==> src/rtl/mem_arbiter_rr_if.sv <==
// mem_arbiter_rr_if: channel-side and memory-side signals of the
// line arbiter; slave is the arbiter view, master the environment view.
interface mem_arbiter_rr_if #(
    parameter int NUM_CH = 2,
    parameter int LINE_W = 128,
    parameter int ADDR_W = 16
);
    logic [NUM_CH-1:0]        ch_read;
    logic [NUM_CH-1:0]        ch_write;
    logic [NUM_CH*ADDR_W-1:0] ch_address;
    logic [NUM_CH*LINE_W-1:0] ch_wdata;
    logic [LINE_W-1:0]        ch_rdata;
    logic [NUM_CH-1:0]        ch_resp;
    logic                     pmem_resp;
    logic [LINE_W-1:0]        pmem_rdata;
    logic                     pmem_read;
    logic                     pmem_write;
    logic [ADDR_W-1:0]        pmem_address;
    logic [LINE_W-1:0]        pmem_wdata;

    modport slave (
        input  ch_read, ch_write, ch_address, ch_wdata,
        input  pmem_resp, pmem_rdata,
        output ch_rdata, ch_resp,
        output pmem_read, pmem_write, pmem_address, pmem_wdata
    );

    modport master (
        output ch_read, ch_write, ch_address, ch_wdata,
        output pmem_resp, pmem_rdata,
        input  ch_rdata, ch_resp,
        input  pmem_read, pmem_write, pmem_address, pmem_wdata
    );
endinterface

==> src/rtl/mem_arbiter_rr.sv <==
// mem_arbiter_rr: NUM_CH cache channels share one memory port, one line
// transaction at a time, round-robin or fixed-priority arbitration.
module mem_arbiter_rr #(
    parameter int NUM_CH     = 2,
    parameter int LINE_W     = 128,
    parameter int ADDR_W     = 16,
    parameter bit FIXED_PRIO = 1'b0
) (
    input logic             clk,
    input logic             reset_n,
    mem_arbiter_rr_if.slave bus
);
    localparam int IDX_W = $clog2(NUM_CH);
    localparam logic [IDX_W:0] NCH = (IDX_W+1)'(NUM_CH);
    localparam logic [IDX_W-1:0] LAST = IDX_W'(NUM_CH-1);
    localparam logic [NUM_CH-1:0] ONE = NUM_CH'(1);

    typedef enum logic [1:0] {IDLE, BUSY, DONE} state_t;

    state_t state, state_nx;

    logic [IDX_W-1:0]  ptr, ptr_nx;
    logic [IDX_W-1:0]  gnt, pick;
    logic [IDX_W:0]    idx;
    logic              found;
    logic              grant, hit, busy;
    logic [NUM_CH-1:0] req;
    logic              op_wr;
    logic [ADDR_W-1:0] addr;
    logic [LINE_W-1:0] wdata;

    assign req = bus.ch_read | bus.ch_write;

    // search upward from ptr (or from 0 in fixed mode), wrapping
    always_comb begin
        found = 1'b0;
        pick  = '0;
        idx   = '0;
        for (int k = 0; k < NUM_CH; k++) begin
            idx = (IDX_W+1)'(k);
            if (!FIXED_PRIO)
                idx = idx + {1'b0, ptr};
            if (idx >= NCH)
                idx = idx - NCH;
            if (!found && req[idx[IDX_W-1:0]]) begin
                found = 1'b1;
                pick  = idx[IDX_W-1:0];
            end
        end
    end

    always_comb begin
        state_nx = state;
        grant    = 1'b0;
        hit      = 1'b0;
        unique case (state)
            IDLE: if (found) begin
                grant    = 1'b1;
                state_nx = BUSY;
            end
            BUSY: if (bus.pmem_resp) begin
                hit      = 1'b1;
                state_nx = DONE;
            end
            DONE:    state_nx = IDLE;
            default: state_nx = IDLE;
        endcase
    end

    always_comb begin
        ptr_nx = ptr;
        if (grant && !FIXED_PRIO)
            ptr_nx = (pick == LAST) ? '0 : pick + IDX_W'(1);
    end

    always_ff @(posedge clk or negedge reset_n) begin
        if (!reset_n) begin
            state <= IDLE;
            ptr   <= '0;
            gnt   <= '0;
            op_wr <= 1'b0;
            addr  <= '0;
            wdata <= '0;
        end else begin
            state <= state_nx;
            ptr   <= ptr_nx;
            if (grant) begin
                gnt   <= pick;
                op_wr <= bus.ch_write[pick];
                addr  <= bus.ch_address[pick*ADDR_W +: ADDR_W];
                wdata <= bus.ch_wdata[pick*LINE_W +: LINE_W];
            end
        end
    end

    // memory side is driven only from the registered request
    assign busy             = (state == BUSY);
    assign bus.pmem_read    = busy & ~op_wr;
    assign bus.pmem_write   = busy & op_wr;
    assign bus.pmem_address = busy ? addr : '0;
    assign bus.pmem_wdata   = busy ? wdata : '0;
    assign bus.ch_resp      = hit ? (ONE << gnt) : '0;
    assign bus.ch_rdata     = hit ? bus.pmem_rdata : '0;
endmodule
==> src/flat_wrapper.sv <==
// flat-port wrapper written by rule: the top's interface ports become plain ports
module mem_arbiter_rr_flat 
#(
    parameter int NUM_CH     = 2,
    parameter int LINE_W     = 128,
    parameter int ADDR_W     = 16,
    parameter bit FIXED_PRIO = 1'b0
)
  (clk, reset_n, bus_ch_read, bus_ch_write, bus_ch_address, bus_ch_wdata, bus_pmem_resp, bus_pmem_rdata, bus_ch_rdata, bus_ch_resp, bus_pmem_read, bus_pmem_write, bus_pmem_address, bus_pmem_wdata);
  mem_arbiter_rr_if #(.NUM_CH(NUM_CH), .LINE_W(LINE_W), .ADDR_W(ADDR_W)) bus_i ();
  input logic clk;
  input logic reset_n;
  input wire logic [$bits(bus_i.ch_read)-1:0] bus_ch_read;
  input wire logic [$bits(bus_i.ch_write)-1:0] bus_ch_write;
  input wire logic [$bits(bus_i.ch_address)-1:0] bus_ch_address;
  input wire logic [$bits(bus_i.ch_wdata)-1:0] bus_ch_wdata;
  input wire logic [$bits(bus_i.pmem_resp)-1:0] bus_pmem_resp;
  input wire logic [$bits(bus_i.pmem_rdata)-1:0] bus_pmem_rdata;
  output wire logic [$bits(bus_i.ch_rdata)-1:0] bus_ch_rdata;
  output wire logic [$bits(bus_i.ch_resp)-1:0] bus_ch_resp;
  output wire logic [$bits(bus_i.pmem_read)-1:0] bus_pmem_read;
  output wire logic [$bits(bus_i.pmem_write)-1:0] bus_pmem_write;
  output wire logic [$bits(bus_i.pmem_address)-1:0] bus_pmem_address;
  output wire logic [$bits(bus_i.pmem_wdata)-1:0] bus_pmem_wdata;
  assign bus_i.ch_read = bus_ch_read;
  assign bus_i.ch_write = bus_ch_write;
  assign bus_i.ch_address = bus_ch_address;
  assign bus_i.ch_wdata = bus_ch_wdata;
  assign bus_i.pmem_resp = bus_pmem_resp;
  assign bus_i.pmem_rdata = bus_pmem_rdata;
  assign bus_ch_rdata = bus_i.ch_rdata;
  assign bus_ch_resp = bus_i.ch_resp;
  assign bus_pmem_read = bus_i.pmem_read;
  assign bus_pmem_write = bus_i.pmem_write;
  assign bus_pmem_address = bus_i.pmem_address;
  assign bus_pmem_wdata = bus_i.pmem_wdata;
  mem_arbiter_rr #(.NUM_CH(NUM_CH), .LINE_W(LINE_W), .ADDR_W(ADDR_W), .FIXED_PRIO(FIXED_PRIO)) u_core (.clk(clk), .reset_n(reset_n), .bus(bus_i));
endmodule
==> config.mk <==
export PLATFORM = asap7
export DESIGN_NAME = mem_arbiter_rr_flat
export DESIGN_NICKNAME = d
export VERILOG_FILES = /design/src/rtl/mem_arbiter_rr_if.sv /design/src/rtl/mem_arbiter_rr.sv /design/src/flat_wrapper.sv
export SDC_FILE = /design/constraint.sdc
export NUM_CORES = 1
export LEC_CHECK = 0
export ABC_CLOCK_PERIOD_IN_PS = 440
export BUFFER_PORTS_ARGS = -buffer_cell BUFx2_ASAP7_75t_R
export CAP_MARGIN = 20
export CORE_AREA = 1 1 22.7 22.9
export CORNER = BC
export DETAILED_ROUTE_END_ITERATION = 10
export DIE_AREA = 0 0 23.7 23.9
export GPL_ROUTABILITY_DRIVEN = 0
export PLACE_DENSITY_LB_ADDON = 0.2
export REMOVE_ABC_BUFFERS = 1
export SKIP_CTS_REPAIR_TIMING = 1
export SLEW_MARGIN = 20
export SYNTH_ARGS = -nofsm -noshare
export SYNTH_HDL_FRONTEND = slang
export SYNTH_SLANG_ARGS = --single-unit
==> constraint.sdc <==
# times in ps, capacitances in fF
create_clock -name clk -period 440 [get_ports clk]
set_input_delay 44 -clock clk [delete_from_list [all_inputs] [get_ports clk]]
set_output_delay 44 -clock clk [all_outputs]
set_load 10 [all_outputs]
==> flow_metrics.tcl, run 1 <==
set metrics [dict create \
    status "completed" \
    syn_inst 826 \
    grt_setup_unrepaired "false" \
    final_cell_mix "BUFx2 (980), DFFASRHQNx1 (149), TIEHIx1 (149), INVx1 (146), AND3x1 (146)" \
    die_w_um 23.7 \
    clkPwrFrac_pct 13.7 \
    worst_r2r_endpoint "u_core.wdata[93]" \
    io_pins 699 \
    intPower_uw 2670 \
    cp-endpoint "bus_ch_rdata[67]" \
    core_um2 468 \
    m4_length_um 836 \
    hold_class "input pin to flip-flop" \
    crit_slowest_cell "AND3x2" \
    pwr-share-seq_pct 19.6 \
    startpoint "u_core.state[0]" \
    cpPeakStageDelay_ps 64 \
    clock_path_buffers 2 \
    place_ws_ps 144 \
    fin_crit_ps 390 \
    setup_tns_ps 0 \
    drive_gt1_share_pct 68.6 \
    fp.dieArea_um2 566 \
    cp-start-kind "flip-flop" \
    cts_inserted_buffers 17 \
    crit_type "flip-flop to primary output" \
    cts_htree_levels 4 \
    die_h_um 23.9 \
    crit_chain "INVx3, AND3x2, BUFx6f, AND2x2, BUFx2" \
    slew_violations 0 \
    clock_latency_ps 60 \
    dp_hpwl_um 4330 \
    grt_overflow_total 0 \
    drt-total-wl_um 5680 \
    yosysSeqAreaShare_pct 46.6 \
    first_pass_iters 4 \
    vdd_drop_max_mv 9.50 \
    grt_max_degree 148 \
    layout_commonest_cell "BUFx2" \
    path_clk_slew_ps 10 \
    finalCritPeriodShare_pct 88.7 \
    p_total_uw 4920 \
    fp-row-count 80 \
    critPathMaxFanout 83 \
    p_leak_uw 0.108 \
    syn_area_um2 121 \
    routed-wl-m3_um 2490 \
    clock-root-buffer "BUFx8" \
    antenna_cells 0 \
    fmax_mhz 2560 \
    hold_viol_final 0 \
    nFillCells 2500 \
    syn_avg_cell_area_um2 0.147 \
    cts_tree "done" \
    gr-usage-all-layers_pct 11.3 \
    drc 0 \
    holdPathStages 2 \
    setup_violations 0 \
    power_frac_comb_pct 66.7 \
    fin_nets 2314 \
    highest_layer "M7" \
    final_core_util_pct 44.1 \
    routedWlPerCell_um 2.75 \
    grt_pass1_vias 12042 \
    wl_m2_um 1690 \
    grt_pass1_wl_um 7620 \
    maxSlewHeadroom_pct 34.2 \
    synthToLayoutAreaGrowth_pct 69.9 \
    clock-sinks 149 \
    ff2ff_path_depth 5 \
    holdWs_ps 3.67 \
    end_kind "primary output" \
    r2r_setup_slack_ps 130 \
    worstReg2RegStart "u_core.state[0]" \
    tightest_slew_ps 211 \
    switching_share_pct 45.8 \
    vias 13886 \
    drt_iter0_markers 297 \
    powerDensity_nw_per_um2 23900 \
    via_per_inst 6.73 \
    maxCapViolCount 0 \
    ys_ff_latch 149 \
    port-buffer-count 698 \
    setup_ws_ps 49.8 \
    antenna_left 0 \
    switchingPower_uw 2250 \
    yosysWarningCount 1 \
    ys_types 20 \
    start_util_pct 25.9 \
    required_ps 396 \
    clock-skew-final_ps 4.52 \
    crit_arrival_ps 346 \
]
## area by class of cell
| type | instances | area [µm²] | area share (%) |
|---|---|---|---|
| clock buffers | 26 | 6.85 | 3.33 |
| repair buffers | 993 | 73.7 | 35.7 |
| inverters | 147 | 6.46 | 3.13 |
| multi-input cells | 434 | 51.0 | 24.8 |
| clock inverters | 5 | 0.408 | 0.198 |
| well taps | 160 | 4.67 | 2.26 |
| flip-flops and latches | 149 | 56.5 | 27.4 |
| tie cells | 149 | 6.52 | 3.16 |
## how the worst min path moves through the flow
stage | slack, ps | to | startpoint
2_1_floorplan | 27 | u_core.addr[0] | reset_n
3_3_place_gp | 45 | u_core.ptr | u_core.ptr
3_5_place_dp | 45 | u_core.ptr | u_core.ptr
4_1_cts | -14 | u_core.state[0] | bus_pmem_resp
5_1_grt | 0.1 | u_core.wdata[71] | bus_ch_wdata[199]
6_report | 4 | u_core.wdata[96] | bus_ch_wdata[224]
## cells in the mapped netlist
cell type	instances	share of area, %
AND2x2	130	9.4
AND3x1	147	11
AND4x1	1	0.084
AO21x1	1	0.072
AO222x2	145	21
AOI21x1	1	0.096
BUFx2	87	5.2
BUFx4f	1	0.096
BUFx6f	7	0.84
DFFASRHQNx1	149	47
INVx1	147	5.3
NAND2x1	1	0.072
NAND3x1	1	0.13
NOR2x1	1	0.072
OA211x2	1	0.096
OA21x2	1	0.084
OAI21x1	2	0.19
OR2x2	1	0.072
OR4x1	1	0.084
TIEHIx1	1	0.036
## metal layers
metal | vias to the layer above | GRT usage (%)
M3 | 1271 | 20.1
M5 | 8 | 9.02
M6 | 4 | 0
M7 | - | 0.220
M1 | 4964 | -
M4 | 423 | 7.53
M2 | 7216 | 19.8
## registers in the layout, indices dropped and copies added (netlist names)
name and cells:
u_core.ptr 1, u_core.gnt 1, u_core.addr 16, u_core.op_wr 1, u_core.wdata 128, u_core.state 2
## per-stage QoR
stage               instances  area (µm²)
floorplan                 879         120
global placement         1749         178
detailed placement       1749         178
CTS                      1780         185
global route             2063         206
finish                   2063         206
## power groups by stage
stage	sequential, µW	combinational (µW)	clock, µW
finish	966	3280	675
detailed placement	976	2890	0
floorplan	1000	2440	0
global route	977	3380	705
global placement	974	2890	0
CTS	966	2900	688
## critical path: cells and delay by family, from the launching register on
family | cells | cell delay (ps)
AND/OR/NAND/NOR | 2 | 95
buffers and inverters | 3 | 74
flip-flops | 1 | 58
## kinds of logic (layout without fill, tap and decap cells)
logic type / after synthesis / in the layout / share of synthesized area [%]
AO/OA/AOI/OAI: 151 / 151 / 21.5
AND/OR/NAND/NOR: 283 / 283 / 20.5
flip-flops: 149 / 149 / 46.6
other: 1 / 149 / 0.0361
buffers and inverters: 242 / 1171 / 11.5
(Power assumes the default switching activity.)
==> run 2, diff against run 1 <==
- CORE_AREA: 1 1 22.7 22.9 -> 2.5 2.5 21.3 21.5
- DIE_AREA: 0 0 23.7 23.9 -> 0 0 23.8 24
==> run 2 against run 1 <==
  * Clock power is 24% lower
  * Register-to-register slack improved by 6 ps
  * Sequential cell count did not move
  * Sequential share of layout area up 0.20 points
  * Cell count decreased by 0.39%
  * Total power down 2.3%
  * Clock skew down 0.24 ps
  * Global-route usage grew 1.7 points
  * Fmax is 1.5% lower
  * Critical path depth stayed put
  * Non-clock buffer count up 14
==> flow_metrics.tcl, run 2 (synthesis gave the netlist of run 1 again) <==
set metrics [dict create \
    core_um2 349 \
    drt-total-wl_um 6630 \
    crit_type "flip-flop to primary output" \
    top_regs "u_core.wdata x128, u_core.addr x16, u_core.state x2" \
    clock_path_buffers 2 \
    crit_arrival_ps 352 \
    p_leak_uw 0.106 \
    routed-wl-m3_um 2700 \
    switchingPower_uw 2270 \
    crit_chain "INVx3, BUFx6f, BUFx16f, AND3x1, BUFx2" \
    r2r_setup_slack_ps 136 \
    grt_max_degree 148 \
    cp-start-kind "flip-flop" \
    fp.dieArea_um2 571 \
    start_util_pct 34.8 \
    end_kind "primary output" \
    clock_latency_ps 64 \
    status "completed" \
    largest_register_ffs 128 \
    hold_viol_final 0 \
    vias 14179 \
    drt_iter0_markers 439 \
    grt_overflow_total 0 \
    maxSlewHeadroom_pct 27.3 \
    maxCapViolCount 0 \
    crit_slowest_cell "DFFASRHQNx1" \
    routedWlPerCell_um 3.23 \
    grt_setup_unrepaired "false" \
    wl_m2_um 1790 \
    fin_crit_ps 396 \
    powerDensity_nw_per_um2 23500 \
    holdPathStages 2 \
    intPower_uw 2540 \
    die_h_um 24 \
    slew_violations 0 \
    clkPwrFrac_pct 10.7 \
    final_cell_mix "BUFx2 (990), DFFASRHQNx1 (149), TIEHIx1 (149), INVx1 (146), AND3x1 (146)" \
    cts_inserted_buffers 17 \
    io_pins 699 \
    hold_class "input pin to flip-flop" \
    p_total_uw 4810 \
    m4_length_um 1290 \
    layout_commonest_cell "BUFx2" \
    regMostFlops "u_core.wdata" \
    cts_tree "done" \
    setup_violations 0 \
    fmax_mhz 2520 \
    clock-sinks 149 \
    switching_share_pct 47.2 \
    pwr-share-seq_pct 20.1 \
    path_clk_slew_ps 13 \
    clock-root-buffer "BUFx4" \
    dp_hpwl_um 5300 \
    cpPeakStageDelay_ps 59 \
    gr-usage-all-layers_pct 13.0 \
    first_pass_iters 4 \
    final_core_util_pct 58.6 \
    port-buffer-count 698 \
    die_w_um 23.8 \
    tightest_slew_ps 233 \
    synthToLayoutAreaGrowth_pct 68.7 \
    antenna_left 0 \
    fp-row-count 69 \
    fin_nets 2328 \
    grt_pass1_wl_um 8680 \
    cts_htree_levels 4 \
    drc 0 \
    grt_pass1_vias 11719 \
    drive_gt1_share_pct 68.9 \
    critPathMaxFanout 86 \
    via_per_inst 6.90 \
    power_frac_comb_pct 69.3 \
    antenna_cells 0 \
    required_ps 396 \
    clock-skew-final_ps 4.28 \
    ff2ff_path_depth 5 \
    finalCritPeriodShare_pct 90.0 \
    vdd_drop_max_mv 6.05 \
]
## run 2: worst max-delay path, delay by kind of cell (launching register included)
kind / cells / cell delay, ps
flops: 1 / 59
simple gates: 1 / 33
buf+inv: 4 / 99
## run 2: final cells by class
class,instances,area [µm²]
clock buffer,23,4.55
multi-input combinational,434,51.0
inverter,147,6.46
sequential,149,56.5
tap,138,4.02
clock inverter,8,0.948
timing repair buffer,1007,74.6
fill,1901,144
tie,149,6.52
## run 2: layer usage
metal | share of wire, % | GRT usage [%]
M2 | 27 | 21.3
M3 | 41 | 21.2
M4 | 19 | 12.0
M5 | 13 | 11.0
M6 | 0 | 0
M7 | 0 | 0
## run 2: power by group through the flow
stage / registers (µW) / logic, µW / clock network [µW]
floorplan: 1000 / 2440 / 0
global placement: 974 / 2910 / 0
detailed placement: 976 / 2910 / 0
CTS: 964 / 2920 / 520
global route: 976 / 3430 / 534
finish: 965 / 3330 / 514
## run 2: final timing paths
check                                startpoint            endpoint
worst min-delay path            bus_ch_write[1]        u_core.op_wr
max in group asynchronous               reset_n    u_core.wdata[89]
worst max-delay path            u_core.state[0]  bus_pmem_wdata[86]
worst min register to register       u_core.ptr          u_core.ptr
worst max register to register  u_core.state[1]    u_core.wdata[47]
min in group asynchronous               reset_n      u_core.addr[2]
## run 2: per-stage QoR
stage / worst slack, ps / setup TNS [ps] / hold WS [ps] / instance area (µm²) / cells
floorplan: -355 / -81689 / 27.1 / 120 / 879
global placement: 159 / 0 / 44.6 / 177 / 1730
detailed placement: 155 / 0 / 46.1 / 178 / 1731
CTS: 85.2 / 0 / -15.5 / 183 / 1762
global route: 40.2 / 0 / 0.212 / 205 / 2055
finish: 43.8 / 0 / 2.92 / 205 / 2055
==> run 3, diff against run 2 <==
- ABC_AREA: default -> 1
- BUFFER_PORTS_ARGS: -buffer_cell BUFx2_ASAP7_75t_R -> -buffer_cell BUFx4_ASAP7_75t_R
- CORE_AREA: 2.5 2.5 21.3 21.5 -> default
- CORE_MARGIN: default -> 2.5
- CORE_UTILIZATION: default -> 53
- DIE_AREA: 0 0 23.8 24 -> default
==> run 3 against run 2 <==
  * Largest cell class is now multi-input gates
  * Design area increased by 31%
  * Critical path depth unchanged
  * Non-clock buffer count fell by 284
==> flow_metrics.tcl, run 3 <==
set metrics [dict create \
    port-buffer-count 698 \
    clock_latency_ps 63 \
    fp-row-count 69 \
    clock_path_buffers 2 \
    ys.flop_type "DFFASRHQNx1" \
    clock-skew-final_ps 3.73 \
    powerDensity_nw_per_um2 19600 \
    grt_pass1_wl_um 10200 \
    end_kind "primary output" \
    grt_pass1_vias 16052 \
    grt_overflow_total 0 \
    synth_compound_area_share_pct 27.2 \
    drt-total-wl_um 7240 \
    fmax_mhz 2870 \
    io_pins 699 \
    hold_class "input pin to flip-flop" \
    cts_htree_levels 4 \
    worst-path-buf-inv 3 \
    path_clk_slew_ps 14 \
    cpPeakStageDelay_ps 50 \
    p_leak_uw 0.150 \
    die_h_um 23.9 \
    grt_setup_unrepaired "false" \
    syn_area_um2 189 \
    routed-wl-m3_um 3140 \
    clock-root-buffer "BUFx4" \
    critPathMaxFanout 140 \
    finalCritPeriodShare_pct 79.3 \
    core_um2 350 \
    cts_tree "done" \
    tightest_slew_ps 284 \
    required_ps 396 \
    dp_hpwl_um 5960 \
    fin_nets 2918 \
    clock-sinks 149 \
    drc 0 \
    maxCapViolCount 0 \
    drt_iter0_markers 586 \
    largest_register_ffs 128 \
    synth_comb_area_leader "compound AO/OA/AOI/OAI gates" \
    slew_violations 0 \
    hold_viol_final 0 \
    synthToLayoutAreaGrowth_pct 42.1 \
    m4_length_um 1330 \
    synth_xor_area_share_pct 0 \
    routedWlPerCell_um 2.74 \
    crit_family "buffers and inverters" \
    crit_chain "INVx1, NOR2x2, BUFx6f, AND2x2, BUFx4" \
    yosysSeqAreaShare_pct 29.9 \
    syn_inst 1745 \
    synth_top_cell_by_area "DFFASRHQNx1" \
    synthAdderAreaFrac_pct 0 \
    vias 17061 \
    dp_cells 2609 \
    synthSimpleGateAreaFrac_pct 26.7 \
    layout_commonest_cell "BUFx4" \
    maxSlewHeadroom_pct 11.3 \
    synth_most_common_cell "INVx1" \
    start_util_pct 53.9 \
    holdWs_ps 7.44 \
    ys_top_cells_by_count "INVx1 (439), OAI21x1 (294), DFFASRHQNx1 (149)" \
    via_per_inst 6.45 \
    status "completed" \
    regMostFlops "u_core.wdata" \
    fin_crit_ps 349 \
    grt_max_degree 141 \
    crit_slowest_cell "AND2x2" \
    cp-start-kind "flip-flop" \
    crit_type "flip-flop to primary output" \
    nFillCells 1971 \
    crit_arrival_ps 305 \
    cts_inserted_buffers 17 \
    final_cells 2646 \
    vdd_drop_max_mv 9.67 \
    async_reset_ff_share_pct 100 \
    final_cell_mix "BUFx4 (699), INVx1 (438), OAI21x1 (294), DFFASRHQNx1 (149), TIEHIx1 (149)" \
    antenna_left 0 \
    fp.dieArea_um2 570 \
    gr-usage-all-layers_pct 14.8 \
    yosysWarningCount 1 \
    antenna_cells 0 \
    ys_types 20 \
    top_regs "u_core.wdata x128, u_core.addr x16, u_core.state x2" \
    ys_ff_latch 149 \
    synth.top_cells.by_area "DFFASRHQNx1 (30%), OAI21x1 (18%), INVx1 (10%), AOI21x1 (9.0%), AND2x2 (6.9%)" \
    first_pass_iters 4 \
    syn_avg_cell_area_um2 0.108 \
    setup_violations 0 \
    drive_gt1_share_pct 36.3 \
    synth_top_area_share_pct 29.9 \
    die_w_um 23.9 \
    wl_m2_um 1900 \
]
[run 3: cell count changes after synthesis, sizes merged, moves of 17 or more]
cell   previous run  this run
OAI21             2       294
AO222           145         0
BUF              95       140
AOI21             1       145
NOR2              1       148
AND2            130       148
NAND2             1       148
INV             147       440
AND3            147       130
[run 3: path summary, 6_finish.rpt]
path,slack (ps),start,to,cells after the start
max in group asynchronous,280,reset_n,u_core.wdata[29],5
worst min register to register,41,u_core.ptr,u_core.ptr,1
worst min-delay path,7,bus_ch_wdata[25],u_core.wdata[25],5
worst max register to register,104,u_core.ptr,u_core.addr[1],6
worst max-delay path,91,u_core.state[1],bus_pmem_wdata[54],5
min in group asynchronous,13,reset_n,u_core.wdata[5],3
[run 3: kinds of logic (layout without fill, tap and decap cells)]
group / after synthesis / count (layout)
flip-flops: 149 / 149
AND/OR/NAND/NOR: 575 / 575
buffers and inverters: 580 / 1195
other: 1 / 149
AO/OA/AOI/OAI: 440 / 440
[run 3: area by class of cell]
cell class	count	area, µm²	share of cell area (%)
Sequential cell	149	56.5	21.1
Inverter	440	19.3	7.20
Tap cell	138	4.02	1.50
Clock inverter	10	0.846	0.316
Tie cell	149	6.52	2.43
Multi-Input combinational cell	1015	102	38.0
Clock buffer	22	4.21	1.57
Timing Repair Buffer	723	74.7	27.9
[run 3: report_power, final]
| group | total (µW) | internal [µW] | switching, µW |
|---|---|---|---|
| registers | 940 | 864 | 76.4 |
| clock network | 497 | 280 | 217 |
| logic | 3820 | 1320 | 2500 |
[run 3: tightest hold or removal path, cell delays in order]
cell,delay [ps]
BUFx4,15
INVx1,6
AOI21x1,6
OAI21x1,8
NAND2x1,6
[run 3: metrics by stage]
step	total power [µW]	setup WS, ps	TNS [ps]	utilization [%]	area, µm²
floorplan	4150	-1623	-281131	-	184
global placement	4710	163	0	74.9	262
detailed placement	4740	161	0	74.9	262
CTS	5240	123	0	76.3	267
global route	5410	94.8	0	76.5	268
finish	5260	91.1	0	76.5	268
[run 3: metal layers]
layer | share of wire [%] | vias to the layer above | track usage, %
M1 | - | 6586 | -
M2 | 26 | 8691 | 24.7
M3 | 43 | 1341 | 27.9
M4 | 18 | 443 | 11.6
M5 | 12 | 0 | 9.54
M6 | 0 | 0 | 0
M7 | 0 | - | 0
